This run uses the ASAP7 PDK with modified .lib files. The gates' delay, capacitance and power values were changed, so the results differ from those of the original ASAP7. The other PDK files (.lef, .gds, wire RC) are unchanged.

File: config.mk
export PLATFORM = asap7
export DESIGN_NAME = branch_predictor_flat
export DESIGN_NICKNAME = d
export VERILOG_FILES = /design/src/rtl/branch_predictor_pkg.sv /design/src/rtl/branch_predictor_if.sv /design/src/rtl/branch_predictor_btb_array.sv /design/src/rtl/branch_predictor.sv /design/src/flat_wrapper.sv
export SDC_FILE = /design/constraint.sdc
export NUM_CORES = 2
export LEC_CHECK = 0
export ABC_AREA = 1
export BC_NLDM_LIB_FILES = /design/modified/asap7sc7p5t_AO_RVT_FF_nldm_211120.lib /design/modified/asap7sc7p5t_INVBUF_RVT_FF_nldm_220122.lib /design/modified/asap7sc7p5t_OA_RVT_FF_nldm_211120.lib /design/modified/asap7sc7p5t_SIMPLE_RVT_FF_nldm_211120.lib /design/modified/asap7sc7p5t_SEQ_RVT_FF_nldm_220123.lib
export BUFFER_PORTS_ARGS = -buffer_cell BUFx2_ASAP7_75t_R
export CORE_AREA = 1 1 59 47.6
export CORNER = BC
export CTS_CLUSTER_DIAMETER = 15
export CTS_CLUSTER_SIZE = 16
export DETAILED_ROUTE_END_ITERATION = 6
export DIE_AREA = 0 0 60 48.6
export MAX_ROUTING_LAYER = M5
export PLACE_DENSITY = 0.59
export SYNTH_ARGS = -nofsm -noshare
export SYNTH_HDL_FRONTEND = slang
export SYNTH_SLANG_ARGS = --single-unit
File: constraint.sdc
# times in ps, capacitances in fF
create_clock -name clk -period 3940 [get_ports clk]
set_input_delay 394 -clock clk [delete_from_list [all_inputs] [get_ports clk]]
set_output_delay 394 -clock clk [all_outputs]
set_load 3 [all_outputs]
File: src/rtl/branch_predictor_pkg.sv
// Shared types and helpers for the branch predictor: 2-bit counter states,
// branch op codes and the saturating counter update.
package branch_predictor_pkg;

   typedef enum logic [1:0] {
      CNT_SNT = 2'b00,
      CNT_WNT = 2'b01,
      CNT_WT  = 2'b10,
      CNT_ST  = 2'b11
   } cnt_e;

   localparam logic [5:0] OP_BEQ  = 6'b010110;
   localparam logic [5:0] OP_BNE  = 6'b010111;
   localparam logic [5:0] OP_BLEZ = 6'b011000;
   localparam logic [5:0] OP_BGTZ = 6'b011001;
   localparam logic [5:0] OP_BGEZ = 6'b011010;

   function automatic logic is_branch_op(input logic [5:0] op);
      logic r;
      case (op)
         OP_BEQ, OP_BNE, OP_BLEZ, OP_BGTZ, OP_BGEZ: r = 1'b1;
         default:                                   r = 1'b0;
      endcase
      return r;
   endfunction

   function automatic cnt_e sat_update(input cnt_e c, input logic taken);
      logic [1:0] v;
      v = c;
      if (taken && v != 2'b11)
         v = v + 2'd1;
      else if (!taken && v != 2'b00)
         v = v - 2'd1;
      return cnt_e'(v);
   endfunction

endpackage

File: src/rtl/branch_predictor_if.sv
// Fetch/resolve/flush signal bundle between the pipeline and the predictor.
interface branch_predictor_if;
   logic        fetch_valid;
   logic [31:0] fetch_pc;
   logic        pred_valid;
   logic        pred_taken;
   logic [31:0] pred_target;
   logic        resolve_valid;
   logic [5:0]  resolve_op;
   logic [31:0] resolve_pc;
   logic        resolve_taken;
   logic [31:0] resolve_target;
   logic        resolve_pred;
   logic        mispredict;
   logic [31:0] redirect_pc;

   modport master (
      output fetch_valid, fetch_pc,
      output resolve_valid, resolve_op, resolve_pc, resolve_taken, resolve_target, resolve_pred,
      input  pred_valid, pred_taken, pred_target, mispredict, redirect_pc
   );

   modport slave (
      input  fetch_valid, fetch_pc,
      input  resolve_valid, resolve_op, resolve_pc, resolve_taken, resolve_target, resolve_pred,
      output pred_valid, pred_taken, pred_target, mispredict, redirect_pc
   );
endinterface

File: src/rtl/branch_predictor_btb_array.sv
// BTB storage: one combinational read port for lookup and one
// read-modify-write update port that applies the counter/allocate rules.
module btb_array
   import branch_predictor_pkg::*;
#(
   parameter  int ENTRIES = 16,
   localparam int IDX_W   = $clog2(ENTRIES),
   localparam int TAG_W   = 30 - IDX_W
) (
   input  logic             clk,
   input  logic             rst,
   input  logic [IDX_W-1:0] i_rd_idx,
   output logic             o_rd_valid,
   output logic [TAG_W-1:0] o_rd_tag,
   output logic [31:0]      o_rd_target,
   output cnt_e             o_rd_cnt,
   input  logic             i_wr_en,
   input  logic [IDX_W-1:0] i_wr_idx,
   input  logic [TAG_W-1:0] i_wr_tag,
   input  logic             i_wr_taken,
   input  logic [31:0]      i_wr_target
);

   logic             r_valid  [ENTRIES];
   logic [TAG_W-1:0] r_tag    [ENTRIES];
   logic [31:0]      r_target [ENTRIES];
   cnt_e             r_cnt    [ENTRIES];
   logic             w_wr_hit;

   assign o_rd_valid  = r_valid[i_rd_idx];
   assign o_rd_tag    = r_tag[i_rd_idx];
   assign o_rd_target = r_target[i_rd_idx];
   assign o_rd_cnt    = r_cnt[i_rd_idx];

   assign w_wr_hit = r_valid[i_wr_idx] && (r_tag[i_wr_idx] == i_wr_tag);

   // A not-taken miss leaves the entry alone; a taken miss evicts whatever is there.
   always_ff @(posedge clk or posedge rst) begin
      if (rst) begin
         for (int i = 0; i < ENTRIES; i++) begin
            r_valid[i]  <= 1'b0;
            r_tag[i]    <= '0;
            r_target[i] <= '0;
            r_cnt[i]    <= CNT_WNT;
         end
      end else if (i_wr_en) begin
         if (w_wr_hit) begin
            r_cnt[i_wr_idx] <= sat_update(r_cnt[i_wr_idx], i_wr_taken);
            if (i_wr_taken)
               r_target[i_wr_idx] <= i_wr_target;
         end else if (i_wr_taken) begin
            r_valid[i_wr_idx]  <= 1'b1;
            r_tag[i_wr_idx]    <= i_wr_tag;
            r_target[i_wr_idx] <= i_wr_target;
            r_cnt[i_wr_idx]    <= CNT_WT;
         end
      end
   end

endmodule

File: src/rtl/branch_predictor.sv
// Bimodal branch predictor with a direct-mapped BTB: registered 1-cycle
// lookup, execute-stage training and a registered mispredict/redirect.
module branch_predictor
   import branch_predictor_pkg::*;
#(
   parameter int ENTRIES = 16
) (
   input  logic               clk,
   input  logic               rst,
   branch_predictor_if.slave  bus
);

   localparam int IDX_W = $clog2(ENTRIES);
   localparam int TAG_W = 30 - IDX_W;

   logic             w_rd_valid;
   logic [TAG_W-1:0] w_rd_tag;
   logic [31:0]      w_rd_target;
   cnt_e             w_rd_cnt;
   logic [1:0]       w_rd_cnt_bits;
   logic             w_hit;
   logic             w_upd;
   logic             w_flush;

   logic             r_pred_valid;
   logic             r_pred_taken;
   logic [31:0]      r_pred_target;
   logic             r_mispredict;
   logic [31:0]      r_redirect_pc;

   btb_array #(.ENTRIES(ENTRIES)) u_btb (
      .clk         (clk),
      .rst         (rst),
      .i_rd_idx    (bus.fetch_pc[IDX_W+1:2]),
      .o_rd_valid  (w_rd_valid),
      .o_rd_tag    (w_rd_tag),
      .o_rd_target (w_rd_target),
      .o_rd_cnt    (w_rd_cnt),
      .i_wr_en     (w_upd),
      .i_wr_idx    (bus.resolve_pc[IDX_W+1:2]),
      .i_wr_tag    (bus.resolve_pc[31:IDX_W+2]),
      .i_wr_taken  (bus.resolve_taken),
      .i_wr_target (bus.resolve_target)
   );

   assign w_rd_cnt_bits = w_rd_cnt;
   assign w_hit   = w_rd_valid && (w_rd_tag == bus.fetch_pc[31:IDX_W+2]);
   assign w_upd   = bus.resolve_valid && is_branch_op(bus.resolve_op);
   assign w_flush = w_upd && (bus.resolve_pred != bus.resolve_taken);

   // A flush issued this edge kills the lookup captured on the same edge (wrong path).
   always_ff @(posedge clk or posedge rst) begin
      if (rst) begin
         r_pred_valid  <= 1'b0;
         r_pred_taken  <= 1'b0;
         r_pred_target <= '0;
         r_mispredict  <= 1'b0;
         r_redirect_pc <= '0;
      end else begin
         r_pred_valid  <= bus.fetch_valid && !w_flush;
         r_pred_taken  <= w_hit && w_rd_cnt_bits[1];
         r_pred_target <= w_hit ? w_rd_target : bus.fetch_pc + 32'd4;
         r_mispredict  <= w_flush;
         if (!w_flush)
            r_redirect_pc <= '0;
         else if (bus.resolve_taken)
            r_redirect_pc <= bus.resolve_target;
         else
            r_redirect_pc <= bus.resolve_pc + 32'd4;
      end
   end

   assign bus.pred_valid  = r_pred_valid;
   assign bus.pred_taken  = r_pred_taken;
   assign bus.pred_target = r_pred_target;
   assign bus.mispredict  = r_mispredict;
   assign bus.redirect_pc = r_redirect_pc;

endmodule

File: src/flat_wrapper.sv
// flat-port wrapper written by rule: the top's interface ports become plain ports
module branch_predictor_flat import branch_predictor_pkg::*;
#(
   parameter int ENTRIES = 16
)
  (clk, rst, bus_fetch_valid, bus_fetch_pc, bus_resolve_valid, bus_resolve_op, bus_resolve_pc, bus_resolve_taken, bus_resolve_target, bus_resolve_pred, bus_pred_valid, bus_pred_taken, bus_pred_target, bus_mispredict, bus_redirect_pc);
  branch_predictor_if bus_i ();
  input  logic clk;
  input  logic rst;
  input wire logic [$bits(bus_i.fetch_valid)-1:0] bus_fetch_valid;
  input wire logic [$bits(bus_i.fetch_pc)-1:0] bus_fetch_pc;
  input wire logic [$bits(bus_i.resolve_valid)-1:0] bus_resolve_valid;
  input wire logic [$bits(bus_i.resolve_op)-1:0] bus_resolve_op;
  input wire logic [$bits(bus_i.resolve_pc)-1:0] bus_resolve_pc;
  input wire logic [$bits(bus_i.resolve_taken)-1:0] bus_resolve_taken;
  input wire logic [$bits(bus_i.resolve_target)-1:0] bus_resolve_target;
  input wire logic [$bits(bus_i.resolve_pred)-1:0] bus_resolve_pred;
  output wire logic [$bits(bus_i.pred_valid)-1:0] bus_pred_valid;
  output wire logic [$bits(bus_i.pred_taken)-1:0] bus_pred_taken;
  output wire logic [$bits(bus_i.pred_target)-1:0] bus_pred_target;
  output wire logic [$bits(bus_i.mispredict)-1:0] bus_mispredict;
  output wire logic [$bits(bus_i.redirect_pc)-1:0] bus_redirect_pc;
  assign bus_i.fetch_valid = bus_fetch_valid;
  assign bus_i.fetch_pc = bus_fetch_pc;
  assign bus_i.resolve_valid = bus_resolve_valid;
  assign bus_i.resolve_op = bus_resolve_op;
  assign bus_i.resolve_pc = bus_resolve_pc;
  assign bus_i.resolve_taken = bus_resolve_taken;
  assign bus_i.resolve_target = bus_resolve_target;
  assign bus_i.resolve_pred = bus_resolve_pred;
  assign bus_pred_valid = bus_i.pred_valid;
  assign bus_pred_taken = bus_i.pred_taken;
  assign bus_pred_target = bus_i.pred_target;
  assign bus_mispredict = bus_i.mispredict;
  assign bus_redirect_pc = bus_i.redirect_pc;
  branch_predictor #(.ENTRIES(ENTRIES)) u_core (.clk(clk), .rst(rst), .bus(bus_i));
endmodule
File: asap7_excerpts/config.mk
# Excerpt of asap7/config.mk
# The design's config.mk overrides what is set with ?=.
export DONT_USE_CELLS          = *x1p*_ASAP7* *xp*_ASAP7*
export DONT_USE_CELLS          += SDF* ICG*
export IO_PLACER_H             ?= M4
export IO_PLACER_V             ?= M5
export PLACE_DENSITY ?= 0.60
export MIN_ROUTING_LAYER       ?= M2
export MIN_CLK_ROUTING_LAYER   ?= M4
export MAX_ROUTING_LAYER       ?= M7
File: asap7_excerpts/tech.lef
# Excerpt of asap7/lef/asap7_tech_1x_201209.lef
LAYER M2
  TYPE ROUTING ;
  DIRECTION HORIZONTAL ;
  WIDTH 0.018 ;
  PITCH 0.045 0.036 ;
END M2
LAYER M3
  TYPE ROUTING ;
  DIRECTION VERTICAL ;
  PITCH 0.036 ;
  WIDTH 0.018 ;
END M3
LAYER M4
  TYPE ROUTING ;
  DIRECTION HORIZONTAL ;
  PITCH 0.048 ;
  WIDTH 0.024 ;
END M4
LAYER M5
  TYPE ROUTING ;
  DIRECTION VERTICAL ;
  PITCH 0.048 ;
  WIDTH 0.024 ;
END M5
LAYER M6
  TYPE ROUTING ;
  DIRECTION HORIZONTAL ;
  PITCH 0.064 ;
  WIDTH 0.032 ;
END M6
LAYER M7
  TYPE ROUTING ;
  DIRECTION VERTICAL ;
  PITCH 0.064 ;
  WIDTH 0.032 ;
  TYPE ROUTING ;
  DIRECTION VERTICAL ;
END M7
# Excerpt of asap7/lef/asap7sc7p5t_28_R_1x_220121a.lef
SITE asap7sc7p5t
  CLASS CORE ;
  SIZE 0.054 BY 0.270 ;
END asap7sc7p5t
File: asap7_excerpts/setRC.tcl
# Excerpt of asap7/setRC.tcl
# kohm/um and fF/um, for estimates until the routed wires are extracted.
set_layer_rc -layer M2 -resistance 4.62311E-02 -capacitance 1.84542E-01
set_layer_rc -layer M3 -resistance 3.63251E-02 -capacitance 1.53955E-01
set_layer_rc -layer M4 -resistance 2.03083E-02 -capacitance 1.89434E-01
set_layer_rc -layer M5 -resistance 1.93005E-02 -capacitance 1.71593E-01
set_layer_rc -layer M6 -resistance 1.18619E-02 -capacitance 1.76146E-01
set_layer_rc -layer M7 -resistance 1.25311E-02 -capacitance 1.47030E-01
set_wire_rc -signal -resistance 3.23151E-02 -capacitance 1.73323E-01
set_wire_rc -clock -resistance 5.13971E-02 -capacitance 1.44549E-01
File: asap7_excerpts/modified/cells.lib
/* modified .lib: these are not the original PDK's values */
/* Excerpt of the modified library that the flow read. It holds, for a selection of cell families,
   the type with the most instances after synthesis. It also covers part of the worst setup path
   after synthesis. Some of that path's arcs have their delay table, with only the index points near
   the path's slews and loads. Of an arc's conditions, only those that set its delay on the path are
   kept. Further tables are examples, with their first few index points only. All files have the
   units and conditions of the first. Other cells, attributes and tables are omitted. */
/* /design/modified/asap7sc7p5t_AO_RVT_FF_nldm_211120.lib (modified) */
library (asap7sc7p5t_AO_RVT_FF_nldm_211120) {
  delay_model : table_lookup;
  capacitive_load_unit (1,ff);
  leakage_power_unit : "1pW";
  time_unit : "1ps";
  voltage_unit : "1V";
  nom_voltage : 0.77;
  lu_table_template (delay_template_7x7_x1) {
    variable_1 : input_net_transition;
    variable_2 : total_output_net_capacitance;
  }
  power_lut_template (power_template_7x7_x1) {
    variable_1 : input_transition_time;
    variable_2 : total_output_net_capacitance;
  }
  cell (AO21x1_ASAP7_75t_R) {
    area : 0.08748;
    leakage_power () {
      value : 114.001;
    }
    pin (Y) {
      direction : output;
      function : "(A1 * A2) + (B)";
      internal_power () {
        related_pin : "B";
        when : "(!A1 * !A2)";
        rise_power (power_template_7x7_x1) {
          index_1 ("5, 10");
          index_2 ("0.72, 1.44, 2.88");
          values ( \
            "0.120826, 0.12651, 0.13144", \
            "0.115025, 0.119702, 0.124804" \
          );
        }
      }
    }
    pin (A1) {
      direction : input;
      capacitance : 0.496006;
    }
    pin (A2) {
      direction : input;
      capacitance : 0.507338;
    }
    pin (B) {
      direction : input;
      capacitance : 0.50757;
    }
  }
  cell (AOI21x1_ASAP7_75t_R) {
    area : 0.11664;
    pin (Y) {
      direction : output;
      function : "(!A1 * !B) + (!A2 * !B)";
      timing () {
        related_pin : "B";
        timing_sense : negative_unate;
        timing_type : combinational;
        when : "(A1 * !A2)";
        cell_rise (delay_template_7x7_x1) {
          index_1 ("20, 40, 80");
          index_2 ("0.72, 1.44");
          values ( \
            "12.8176, 15.5173", \
            "16.4109, 19.9594", \
            "21.3125, 25.7907" \
          );
        }
      }
    }
    pin (A1) {
      direction : input;
      capacitance : 0.991832;
    }
    pin (A2) {
      direction : input;
      capacitance : 0.871816;
    }
    pin (B) {
      direction : input;
      capacitance : 0.993296;
    }
  }
}
/* /design/modified/asap7sc7p5t_INVBUF_RVT_FF_nldm_220122.lib (modified) */
library (asap7sc7p5t_INVBUF_RVT_FF_nldm_211120) {
  lu_table_template (delay_template_7x7_x1) {
    variable_1 : input_net_transition;
    variable_2 : total_output_net_capacitance;
  }
  cell (BUFx2_ASAP7_75t_R) {
    area : 0.0729;
    leakage_power () {
      value : 87.8484;
    }
    pin (Y) {
      direction : output;
      function : "A";
    }
    pin (A) {
      direction : input;
      capacitance : 0.640517;
    }
  }
  cell (BUFx3_ASAP7_75t_R) {
    area : 0.08748;
    pin (Y) {
      direction : output;
      function : "A";
      timing () {
        related_pin : "A";
        timing_sense : positive_unate;
        timing_type : combinational;
        cell_rise (delay_template_7x7_x1) {
          index_1 ("5, 10");
          index_2 ("5.76, 11.52");
          values ( \
            "13.2582, 17.6162", \
            "14.4848, 18.8366" \
          );
        }
      }
    }
    pin (A) {
      direction : input;
      capacitance : 0.769799;
    }
  }
  cell (INVx1_ASAP7_75t_R) {
    area : 0.04374;
    leakage_power () {
      value : 39.7918;
    }
    pin (Y) {
      direction : output;
      function : "!A";
      timing () {
        related_pin : "A";
        timing_sense : negative_unate;
        timing_type : combinational;
        cell_rise (delay_template_7x7_x1) {
          index_1 ("5, 10, 20");
          index_2 ("0.72, 1.44, 2.88");
          values ( \
            "5.3025, 7.31871, 11.2668", \
            "6.81146, 9.03558, 12.9658", \
            "8.94693, 11.9012, 16.5565" \
          );
        }
      }
    }
    pin (A) {
      direction : input;
      capacitance : 0.64953;
    }
  }
}
/* /design/modified/asap7sc7p5t_OA_RVT_FF_nldm_211120.lib (modified) */
library (asap7sc7p5t_OA_RVT_FF_nldm_211120) {
  lu_table_template (delay_template_7x7_x1) {
    variable_1 : input_net_transition;
    variable_2 : total_output_net_capacitance;
  }
  power_lut_template (power_template_7x7_x1) {
    variable_1 : input_transition_time;
    variable_2 : total_output_net_capacitance;
  }
  cell (OAI21x1_ASAP7_75t_R) {
    area : 0.11664;
    leakage_power () {
      value : 135.53;
    }
    pin (Y) {
      direction : output;
      function : "(!A1 * !A2) + (!B)";
      timing () {
        related_pin : "B";
        timing_sense : negative_unate;
        timing_type : combinational;
        when : "(!A1 * A2)";
        cell_rise (delay_template_7x7_x1) {
          index_1 ("10, 20");
          index_2 ("0.72, 1.44, 2.88");
          values ( \
            "5.77036, 7.0775, 9.24196", \
            "7.50921, 9.28714, 12.1151" \
          );
        }
      }
      internal_power () {
        related_pin : "B";
        when : "(!A1 * A2)";
        rise_power (power_template_7x7_x1) {
          index_1 ("5, 10");
          index_2 ("0.72, 1.44, 2.88");
          values ( \
            "0.605247, 0.61695, 0.633227", \
            "0.591226, 0.598288, 0.613209" \
          );
        }
      }
    }
    pin (A1) {
      direction : input;
      capacitance : 1.01615;
    }
    pin (A2) {
      direction : input;
      capacitance : 0.884714;
    }
    pin (B) {
      direction : input;
      capacitance : 1.13069;
    }
  }
}
/* /design/modified/asap7sc7p5t_SIMPLE_RVT_FF_nldm_211120.lib (modified) */
library (asap7sc7p5t_SIMPLE_RVT_FF_nldm_250407) {
  lu_table_template (delay_template_7x7) {
    variable_1 : input_net_transition;
    variable_2 : total_output_net_capacitance;
  }
  cell (AND2x4_ASAP7_75t_R) {
    area : 0.1458;
    pin (Y) {
      direction : output;
      function : "(A * B)";
      timing () {
        related_pin : "A";
        timing_sense : positive_unate;
        timing_type : combinational;
        cell_fall (delay_template_7x7) {
          index_1 ("5, 10");
          index_2 ("2.88, 5.76, 11.52");
          values ( \
            "10.8466, 12.5423, 15.443", \
            "12.1375, 13.8335, 16.736" \
          );
        }
      }
    }
    pin (A) {
      direction : input;
      capacitance : 1.27497;
    }
    pin (B) {
      direction : input;
      capacitance : 1.22865;
    }
  }
  cell (AND3x1_ASAP7_75t_R) {
    area : 0.08748;
    cell_leakage_power : 88.3408;
    leakage_power () {
      value : 88.3408;
    }
    pin (Y) {
      direction : output;
      function : "(A * B * C)";
    }
    pin (A) {
      direction : input;
      capacitance : 0.738254;
    }
    pin (B) {
      direction : input;
      capacitance : 0.692065;
    }
    pin (C) {
      direction : input;
      capacitance : 0.729321;
    }
  }
  cell (NAND2x1_ASAP7_75t_R) {
    area : 0.08748;
    cell_leakage_power : 65.7205;
    leakage_power () {
      value : 65.7205;
    }
    pin (Y) {
      direction : output;
      function : "(!A) + (!B)";
      timing () {
        related_pin : "B";
        timing_sense : negative_unate;
        timing_type : combinational;
        cell_fall (delay_template_7x7) {
          index_1 ("10, 20");
          index_2 ("0.72, 1.44");
          values ( \
            "6.58748, 8.52966", \
            "7.97806, 10.5562" \
          );
        }
      }
    }
    pin (A) {
      direction : input;
      capacitance : 1.01424;
    }
    pin (B) {
      direction : input;
      capacitance : 1.01572;
    }
  }
  cell (NOR2x1_ASAP7_75t_R) {
    area : 0.08748;
    cell_leakage_power : 52.7538;
    leakage_power () {
      value : 52.7538;
    }
    pin (Y) {
      direction : output;
      function : "(!A * !B)";
      timing () {
        related_pin : "A";
        timing_sense : negative_unate;
        timing_type : combinational;
        cell_fall (delay_template_7x7) {
          index_1 ("5, 10, 20, 40");
          index_2 ("0.72, 1.44, 2.88");
          values ( \
            "7.2452, 9.10095, 12.6822", \
            "8.81357, 10.6877, 14.2902", \
            "11.1992, 13.5749, 17.5593", \
            "14.4161, 17.5424, 22.7205" \
          );
        }
      }
    }
    pin (A) {
      direction : input;
      capacitance : 1.15481;
    }
    pin (B) {
      direction : input;
      capacitance : 1.17044;
    }
  }
  cell (OR2x2_ASAP7_75t_R) {
    area : 0.08748;
    cell_leakage_power : 111.071;
    leakage_power () {
      value : 111.071;
    }
    pin (Y) {
      direction : output;
      function : "(A) + (B)";
      timing () {
        related_pin : "A";
        timing_sense : positive_unate;
        timing_type : combinational;
        cell_rise (delay_template_7x7) {
          index_1 ("5, 10, 20");
          index_2 ("1.44, 2.88");
          values ( \
            "14.855, 17.3046", \
            "16.4782, 18.9213", \
            "19.5373, 21.9804" \
          );
        }
      }
    }
    pin (A) {
      direction : input;
      capacitance : 0.493742;
    }
    pin (B) {
      direction : input;
      capacitance : 0.491956;
    }
  }
  cell (TIEHIx1_ASAP7_75t_R) {
    area : 0.04374;
    cell_leakage_power : 0.769713;
    leakage_power () {
      value : 0.769713;
    }
    pin (H) {
      direction : output;
      function : "1";
    }
  }
  cell (XOR2x2_ASAP7_75t_R) {
    area : 0.16038;
    cell_leakage_power : 137.216;
    leakage_power () {
      value : 137.216;
    }
    pin (Y) {
      direction : output;
      function : "(A * !B) + (!A * B)";
      timing () {
        related_pin : "A";
        timing_sense : non_unate;
        timing_type : combinational;
        cell_rise (delay_template_7x7) {
          index_1 ("5, 10");
          index_2 ("1.44, 2.88, 5.76");
          values ( \
            "18.0726, 20.0952, 23.5384", \
            "19.2206, 21.2465, 24.6889" \
          );
        }
      }
    }
    pin (A) {
      direction : input;
      capacitance : 1.07549;
    }
    pin (B) {
      direction : input;
      capacitance : 1.16828;
    }
  }
}
/* /design/modified/asap7sc7p5t_SEQ_RVT_FF_nldm_220123.lib (modified) */
library (asap7sc7p5t_SEQ_RVT_FF_nldm_220123) {
  lu_table_template (delay_template_7x7) {
    variable_1 : input_net_transition;
    variable_2 : total_output_net_capacitance;
  }
  power_lut_template (passive_power_template_7x1) {
    variable_1 : input_transition_time;
  }
  cell (DFFASRHQNx1_ASAP7_75t_R) {
    area : 0.37908;
    leakage_power () {
      value : 165.884;
    }
    pin (QN) {
      direction : output;
      function : "IQN";
      timing () {
        related_pin : "CLK";
        timing_sense : non_unate;
        timing_type : rising_edge;
        cell_rise (delay_template_7x7) {
          index_1 ("5, 10, 20");
          index_2 ("0.72, 1.44, 2.88");
          values ( \
            "28.8162, 31.5711, 36.1182", \
            "29.998, 32.7608, 37.3101", \
            "32.1101, 34.8732, 39.4221" \
          );
        }
      }
    }
    pin (CLK) {
      direction : input;
      capacitance : 0.52831;
      internal_power () {
        when : "(!D * !RESETN * !SETN * !QN)";
        rise_power (passive_power_template_7x1) {
          index_1 ("5, 10, 20");
          values ( \
            "0.52851, 0.520863, 0.513456" \
          );
        }
      }
    }
    pin (D) {
      direction : input;
      capacitance : 0.6546;
    }
    pin (RESETN) {
      direction : input;
      capacitance : 0.843054;
    }
    pin (SETN) {
      direction : input;
      capacitance : 1.22268;
    }
    ff (IQN,IQNN) {
      clear : "!SETN";
      clocked_on : "CLK";
      next_state : "!D";
      preset : "!RESETN";
    }
  }
}
# results with the modified .lib
---- Yosys cells after proc, flatten, opt, wreduce, memory -nomap -nowiden ----
Cells that the tools add are included.
word-level totals
  bits of input ports ..................... 108
  bits in read-only memories .............. 0
  memory bits (writable) .................. 0
  memories kept ........................... 0
  latch bits .............................. 0
  register bits after elaboration ......... 1043
  word-level logic and storage cells ...... 151
operators by class
  equality and inequality tests ........... 9
  $lt $le $gt $ge ......................... 3
  bitwise operators ....................... 7
  add/sub/neg operators ................... 4
  reductions and logical operators ........ 17
  shifts and indexed selects .............. 0
  divide/modulo/power cells ............... 0
  multiplexer cells ....................... 42
  multiply operators ...................... 0
operator list
  operator                 count
  $bwmux W512              1
  $bwmux W416              1
  $mux W32                 8
  $bmux W26 S4             2
  $mux W26                 5
  $bmux W32 S4             1
  $demux W32 S4            1
  $demux W26 S4            1
  $add A32 B3 Y32 const B  2
  $eq A26 B26 Y1           2
  $bwmux W32               1
  $or A16 B16 Y16          2
  $eq A6 B5 Y1 const B     5
  $mux W2                  9
  $and A16 B16 Y16         1
  $bmux W2 S4              2
  $not A16 Y16             1
  $ge A5 B5 Y1 const B     2
  $not A4 Y5               2
  $logic_and A1 B1 Y1      9
  $bmux W1 S4              2
  $demux W2 S4             1
  $mux W1                  6
  $lt A5 B1 Y1 const B     1
  other kinds (11)         14

---- Logic depth before layout (Yosys ltp) ----
  depth in word-level cells ............... 12
  mapped depth ............................ 20
  depth with buffers taken out ............ 15

---- By module ----
Synthesis repeated with hierarchy kept, for this count alone.
unflattened totals
  cells, all modules ...................... 6828
  area, all modules ....................... 914.370 µm²
modules (own cells, without submodules)
  module            times used  cells an instance  sequential area each (µm²)  area an instance (µm²)
  btb_array         1           6147               369.982                     829.777
  branch_predictor  1           681                25.398                      84.593

---- Worst setup path after synthesis ----
Ideal clock, no wire load.
  kind .................................... input to register
  start ................................... input port bus_resolve_pc[3]
  end ..................................... register u_core.u_btb.r_tag[23] in the netlist's numbering
  buffers on the path ..................... 6
  data required time ...................... 3928.1 ps
  stages .................................. 19
  library setup time ...................... 11.9 ps
  arrival time ............................ 633.9 ps
  setup slack ............................. 3294.2 ps
  cells stage by stage .................... BUFx6f BUFx3 BUFx2 AOI21x1 OAI21x1 AND2x2 AOI21x1 NOR2x1 AND2x2 AND2x2 AND2x2 AND2x4 NAND2x2 BUFx6f AND3x1 BUFx3 BUFx4f NAND2x1 OAI21x1
on the way
  cells in the longest elaborated chain, start to end .. 8
  elaborated cells between the ends (all ways) .. 17
  those cells by class .................... order compare (2); eq/ne (1); mux (9); bitwise (2); reduce/logical (3)
RTL lines
  element                                       line                                                                RTL
  from (decl)                                   flat_wrapper.sv:14                                                  input wire logic [$bits(bus_i.resolve_pc)-1:0] bus_resolve_pc;
  $not A4 Y5 (implied by the code) *            branch_predictor_btb_array.sv:35, branch_predictor_btb_array.sv:53
  $bmux W26 S4                                  branch_predictor_btb_array.sv:35                                    assign w_wr_hit = r_valid[i_wr_idx] && (r_tag[i_wr_idx] == i_wr_tag);
  $mux W26 (implied by the code) (2 in series)  branch_predictor_btb_array.sv:35
  $eq A26 B26 Y1                                branch_predictor_btb_array.sv:35
  $logic_and A1 B1 Y1                           branch_predictor_btb_array.sv:35
  $not A1 Y1 (no source line)                   n/a
  $reduce_and A3 Y1 (no source line)            n/a
  to (signal, indexed assignment)               branch_predictor_btb_array.sv:53                                    r_tag[i_wr_idx] <= i_wr_tag;
  to (decl)                                     branch_predictor_btb_array.sv:25                                    logic [TAG_W-1:0] r_tag [ENTRIES];
Mark *: on every way between the ends. The rest lies on a longest branch, timed or not. The select of a mux whose other input is x is not followed.
A chain may end at the register's enable or synchronous reset.

---- Worst setup path after layout ----
  start ................................... input port bus_resolve_pc[2]
  end ..................................... register u_core.u_btb.r_tag[247] in the netlist's numbering
The elaborated chain is that of the path after synthesis.

---- Use of the excerpt's cells after synthesis ----
instances and area
  cell              count  total area (µm²)
  DFFASRHQNx1       1043   395.380
  OAI21x1           891    103.926
  AO21x1            860    75.233
  INVx1             760    33.242
  NAND2x1           647    56.600
  BUFx2             530    38.637
  AND3x1            404    35.342
  AOI21x1           248    28.927
  NOR2x1            222    19.421
  XOR2x2            66     10.585
  BUFx3             30     2.624
  AND2x4            4      0.583
  OR2x2             3      0.262
  TIEHIx1           1      0.044
  other types (33)  1129   136.236
  all cells         6838   937.042

---- Worst setup path after synthesis, arc by arc ----
Ideal clock, no wire load.
launch
  kind .................................... input to register
  arrival at the input port ............... 394.0 ps
arcs
  cell     pins     edge in and out  input transition (ps)  load (fF)  arc delay (ps)  output arrival (ps)
  BUFx6f   A -> Y   fall -> fall     0.0                    11.95      11.9            405.9
  BUFx3    A -> Y   fall -> fall     11.1                   8.21       16.8            422.7
  BUFx2    A -> Y   fall -> fall     13.7                   9.91       22.3            445.0
  AOI21x1  B -> Y   fall -> rise     22.4                   1.02       14.4            459.4
  OAI21x1  A1 -> Y  rise -> fall     17.1                   0.63       7.0             466.4
  AND2x2   A -> Y   fall -> fall     11.1                   1.55       13.0            479.4
  AOI21x1  A2 -> Y  fall -> rise     5.8                    1.77       11.7            491.1
  NOR2x1   A -> Y   rise -> fall     17.5                   1.36       12.6            503.7
  AND2x2   A -> Y   fall -> fall     14.0                   0.63       12.6            516.3
  AND2x2   A -> Y   fall -> fall     4.1                    0.63       10.0            526.3
  AND2x2   A -> Y   fall -> fall     4.1                    2.27       12.0            538.3
  AND2x4   A -> Y   fall -> fall     7.0                    4.21       12.1            550.4
  NAND2x2  B -> Y   fall -> rise     6.6                    2.75       9.3             559.8
  BUFx6f   A -> Y   rise -> rise     14.2                   12.42      15.5            575.2
  AND3x1   A -> Y   rise -> rise     13.1                   0.77       13.9            589.1
  BUFx3    A -> Y   rise -> rise     7.4                    6.05       14.1            603.2
  BUFx4f   A -> Y   rise -> rise     12.5                   10.14      16.4            619.5
  NAND2x1  B -> Y   rise -> fall     15.0                   1.13       8.6             628.1
  OAI21x1  B -> Y   fall -> rise     10.8                   0.65       5.8             633.9
end of the path
  arrival time ............................ 633.9 ps
  data required time ...................... 3928.1 ps
  setup slack ............................. 3294.2 ps

# results with the modified .lib
==> results by group <==
Worst setup path
  • Crit path capture type: flip-flop
  • Startpoint types: primary input
  • Max FO, Critical Path: 90
  • Crit Path Class: primary input to flip-flop
  • Crit path DAT: roughly 1100 ps
  • WP data required: about 4000 ps

CTS
  • Clk slew on worst S/H paths: slightly above 10 ps
  • CTS root buffer: BUFx16f
  • CTS Hold Bufs: 0
  • Maximum clock insertion buffer count: 3
  • Num Clock Sinks: 1043
  • Htree depth: 3
  • TritonCTS clock tree: built
  • Num CTS Buffers: 75
  • Later-pin clock latency in the skew report: 71 ps
  • # Post-CTS Setup Buffers: 0
  • # resized after CTS: 0

Logic synthesis
  • Register area share after synthesis: 0.422
  • Mapped Avg Cell Area: between 0.1 and 0.15 um^2
  • Synth Flop Type: DFFASRHQNx1
  • #FFs+latches synth: roughly 1000
  • Netlist cell types: between 40 and 50
  • Cells after Synth: 6838
  • Synthesized cell area: 937 um^2
  • Top post-synthesis cells by area: DFFASRHQNx1 (42%), OAI21x1 (11%), AO21x1 (8.0%)
  • Async set-reset flop share out of synthesis: 1.00
  • Yosys top cell area share: 0.422
  • Post-synth top area cell: DFFASRHQNx1
  • Synthesis Warnings: 1

Finish
  • Nets@finish: 7710
  • Most frequent cells in the layout: DFFASRHQNx1 (1043), TIEHIx1 (1043), OAI21x1 (891), AO21x1 (860), INVx1 (755)
  • Fill count: between 10000 and 15000
  • Multi-input gate area: 458 um^2
  • Design area: slightly above 1000 um^2
  • Register Area: 395 um^2
  • Antenna Cells: 0
  • Util after Layout: 0.374
  • Syn-to-layout area delta: 7.31%
  • Share of layout cells above drive strength 1: 0.151

Die
  • Die X: approximately 60 um
  • Num ports: about 180
  • Core Rows: 172
  • Core area: between 2000 and 3000 um^2
  • Initial Util: 0.348
  • DIE HEIGHT: ~50 um
  • Die area: 2920 um^2

Worst hold path
  • Worst Hold Class: flip-flop to flip-flop

STA
  • Final hold vios: 0
  • Worst Max-Slew Pin Slew: approximately 380 ps
  • Final Critical Period: between 1000 and 1500 ps
  • Maximum clock frequency: a little under 1000 MHz
  • Final worst-path cycle share: 0.262
  • RSZ-0062 raised after global routing: false
  • Total negative slack: 0 ps
  • Clk_skew: ~12 ps
  • Final setup vio count: 0
  • Final Max Tran Viols: 87
  • Relative slew slack: -0.181

Status
  • Outcome: finished with violations
  • Failing checks: slew limit

Global route
  • Pin count of the biggest net entering global routing: around 120
  • First-pass GRT wire length: 43.8 mm
  • GRT overflow: 0
  • Vias in the first global route: about 60000
  • Total Routing Usage GR: 0.165

Placed design
  • PortBufs: approximately 170
  • Dpl cell area: 971 um^2
  • Gpl congestion: 0.670
  • Detailed Place HPWL: around 19 mm

Flow run
  • Max-cap viol count: 0

Power and ir drop
  • Maximum VDD drop: approximately 0.62 mV
  • PD cells: between 1000 and 1500 nW/um^2
  • LEAKAGE: 610 nW

Drt
  • DR vias: approximately 73000
  • Remaining antenna violation count: 0
  • Final WL: roughly 32 mm
  • Remaining DRCs: 0
  • WL/cell: just under 4 um
  • Routed vias/inst: about 9.0
  • TritonRoute pass-1 iters: 4
  • Drt initial violations: 1523
worst max-delay path, stage by stage:
cell and delay [ps]:
BUFx3 25, INVx4 41, BUFx3 39, NAND2x2 109, OAI22x1 26, OAI21x1 14
AND2x2 14, AND2x2 13, XOR2x2 20, AND2x2 11, AND2x2 11, AND3x1 17
AND3x4 46, BUFx6f 36, BUFx3 57, OAI21x1 16, OAI21x1 9
Yosys cell counts, types with 16 or more instances:
cell,instances
INVx1,760
AOI221x1,64
NAND2x1,647
BUFx4f,17
AND3x1,404
BUFx2,530
NAND2x2,24
AO21x2,48
AO32x1,30
AO221x1,31
AND2x2,155
DFFASRHQNx1,1043
AOI21x1,248
AO22x1,27
NOR2x1,222
AOI22x1,63
XOR2x2,66
OAI21x1,891
BUFx3,30
BUFx6f,31
OA22x2,16
AO21x1,860
AND4x1,28
OA211x2,37
OA21x2,406
OAI22x1,92
logic make-up (layout without fill, tap and decap cells):
logic type	count (synthesis)	in the layout	synth area share
DFF	1043	1043	0.422
AOI/OAI and AO/OA	2816	2816	0.330
and+or+nand+nor	1516	1516	0.145
other	1	1043	0.0000467
buffers and inverters	1386	1113	0.0899
xor gates and xnor gates	76	76	0.0130
stage by stage:
stage / hold slack, ps / worst slack (ps) / cells / power (mW)
CTS: 30.5 / 2995 / 8123 / 1.14
detailed placement: 30.3 / 2924 / 8041 / 0.675
global route: 31.3 / 2915 / 8125 / 1.16
global placement: 30.0 / 2926 / 8041 / 0.674
finish: 30.5 / 2908 / 8125 / 1.14
floorplan: 29.1 / 747 / 7880 / 0.691
flip-flops by register name (all words and copies together) (netlist names):
register	cells
u_core.bus.pred_taken	1
u_core.u_btb.r_target	512
u_core.bus.redirect_pc	32
u_core.bus.pred_target	32
u_core.u_btb.r_cnt	32
u_core.bus.mispredict	1
u_core.u_btb.r_valid	16
u_core.bus.pred_valid	1
u_core.u_btb.r_tag	416
where the power goes:
group	switching, mW	internal (mW)	total, mW
combinational	0.0992	0.0715	0.171
clock	0.166	0.306	0.472
sequential	0.0117	0.488	0.500
worst paths after layout:
kind	start	end	slack (ps)	cells past startpoint
min in group asynchronous	rst	u_core.u_btb.r_tag[118]$_DFFE_PP0P_	352	2
setup / recovery	bus_resolve_pc[2]	u_core.u_btb.r_tag[247]$_DFFE_PP0P_	2908	17
setup reg to reg	u_core.u_btb.r_tag[302]$_DFFE_PP0P_	u_core.u_btb.r_tag[247]$_DFFE_PP0P_	3477	15
hold reg to reg	u_core.u_btb.r_tag[17]$_DFFE_PP0P_	u_core.u_btb.r_tag[17]$_DFFE_PP0P_	31	1
hold / removal	u_core.u_btb.r_tag[17]$_DFFE_PP0P_	u_core.u_btb.r_tag[17]$_DFFE_PP0P_	31	1
max in group asynchronous	rst	u_core.u_btb.r_cnt[0]$_DFFE_PP1P_	3298	5
layer usage:
metal,up-vias,GRT usage,routed length [um]
M1,23423,-,-
M2,42744,0.304,11300
M3,6592,0.248,14900
M4,513,0.0439,4750
M5,0,0.0267,1020
M6,0,-,0
M7,-,-,0
layout make-up:
class	count	area share
inverters	768	0.0338
flip-flops and latches	1043	0.393
repair buffers	263	0.0226
well taps	518	0.0150
multi-input cells	4408	0.456
clock inverters	6	0.00238
clock buffers	76	0.0318
tie cells	1043	0.0454
(Power assumes the default switching activity.)
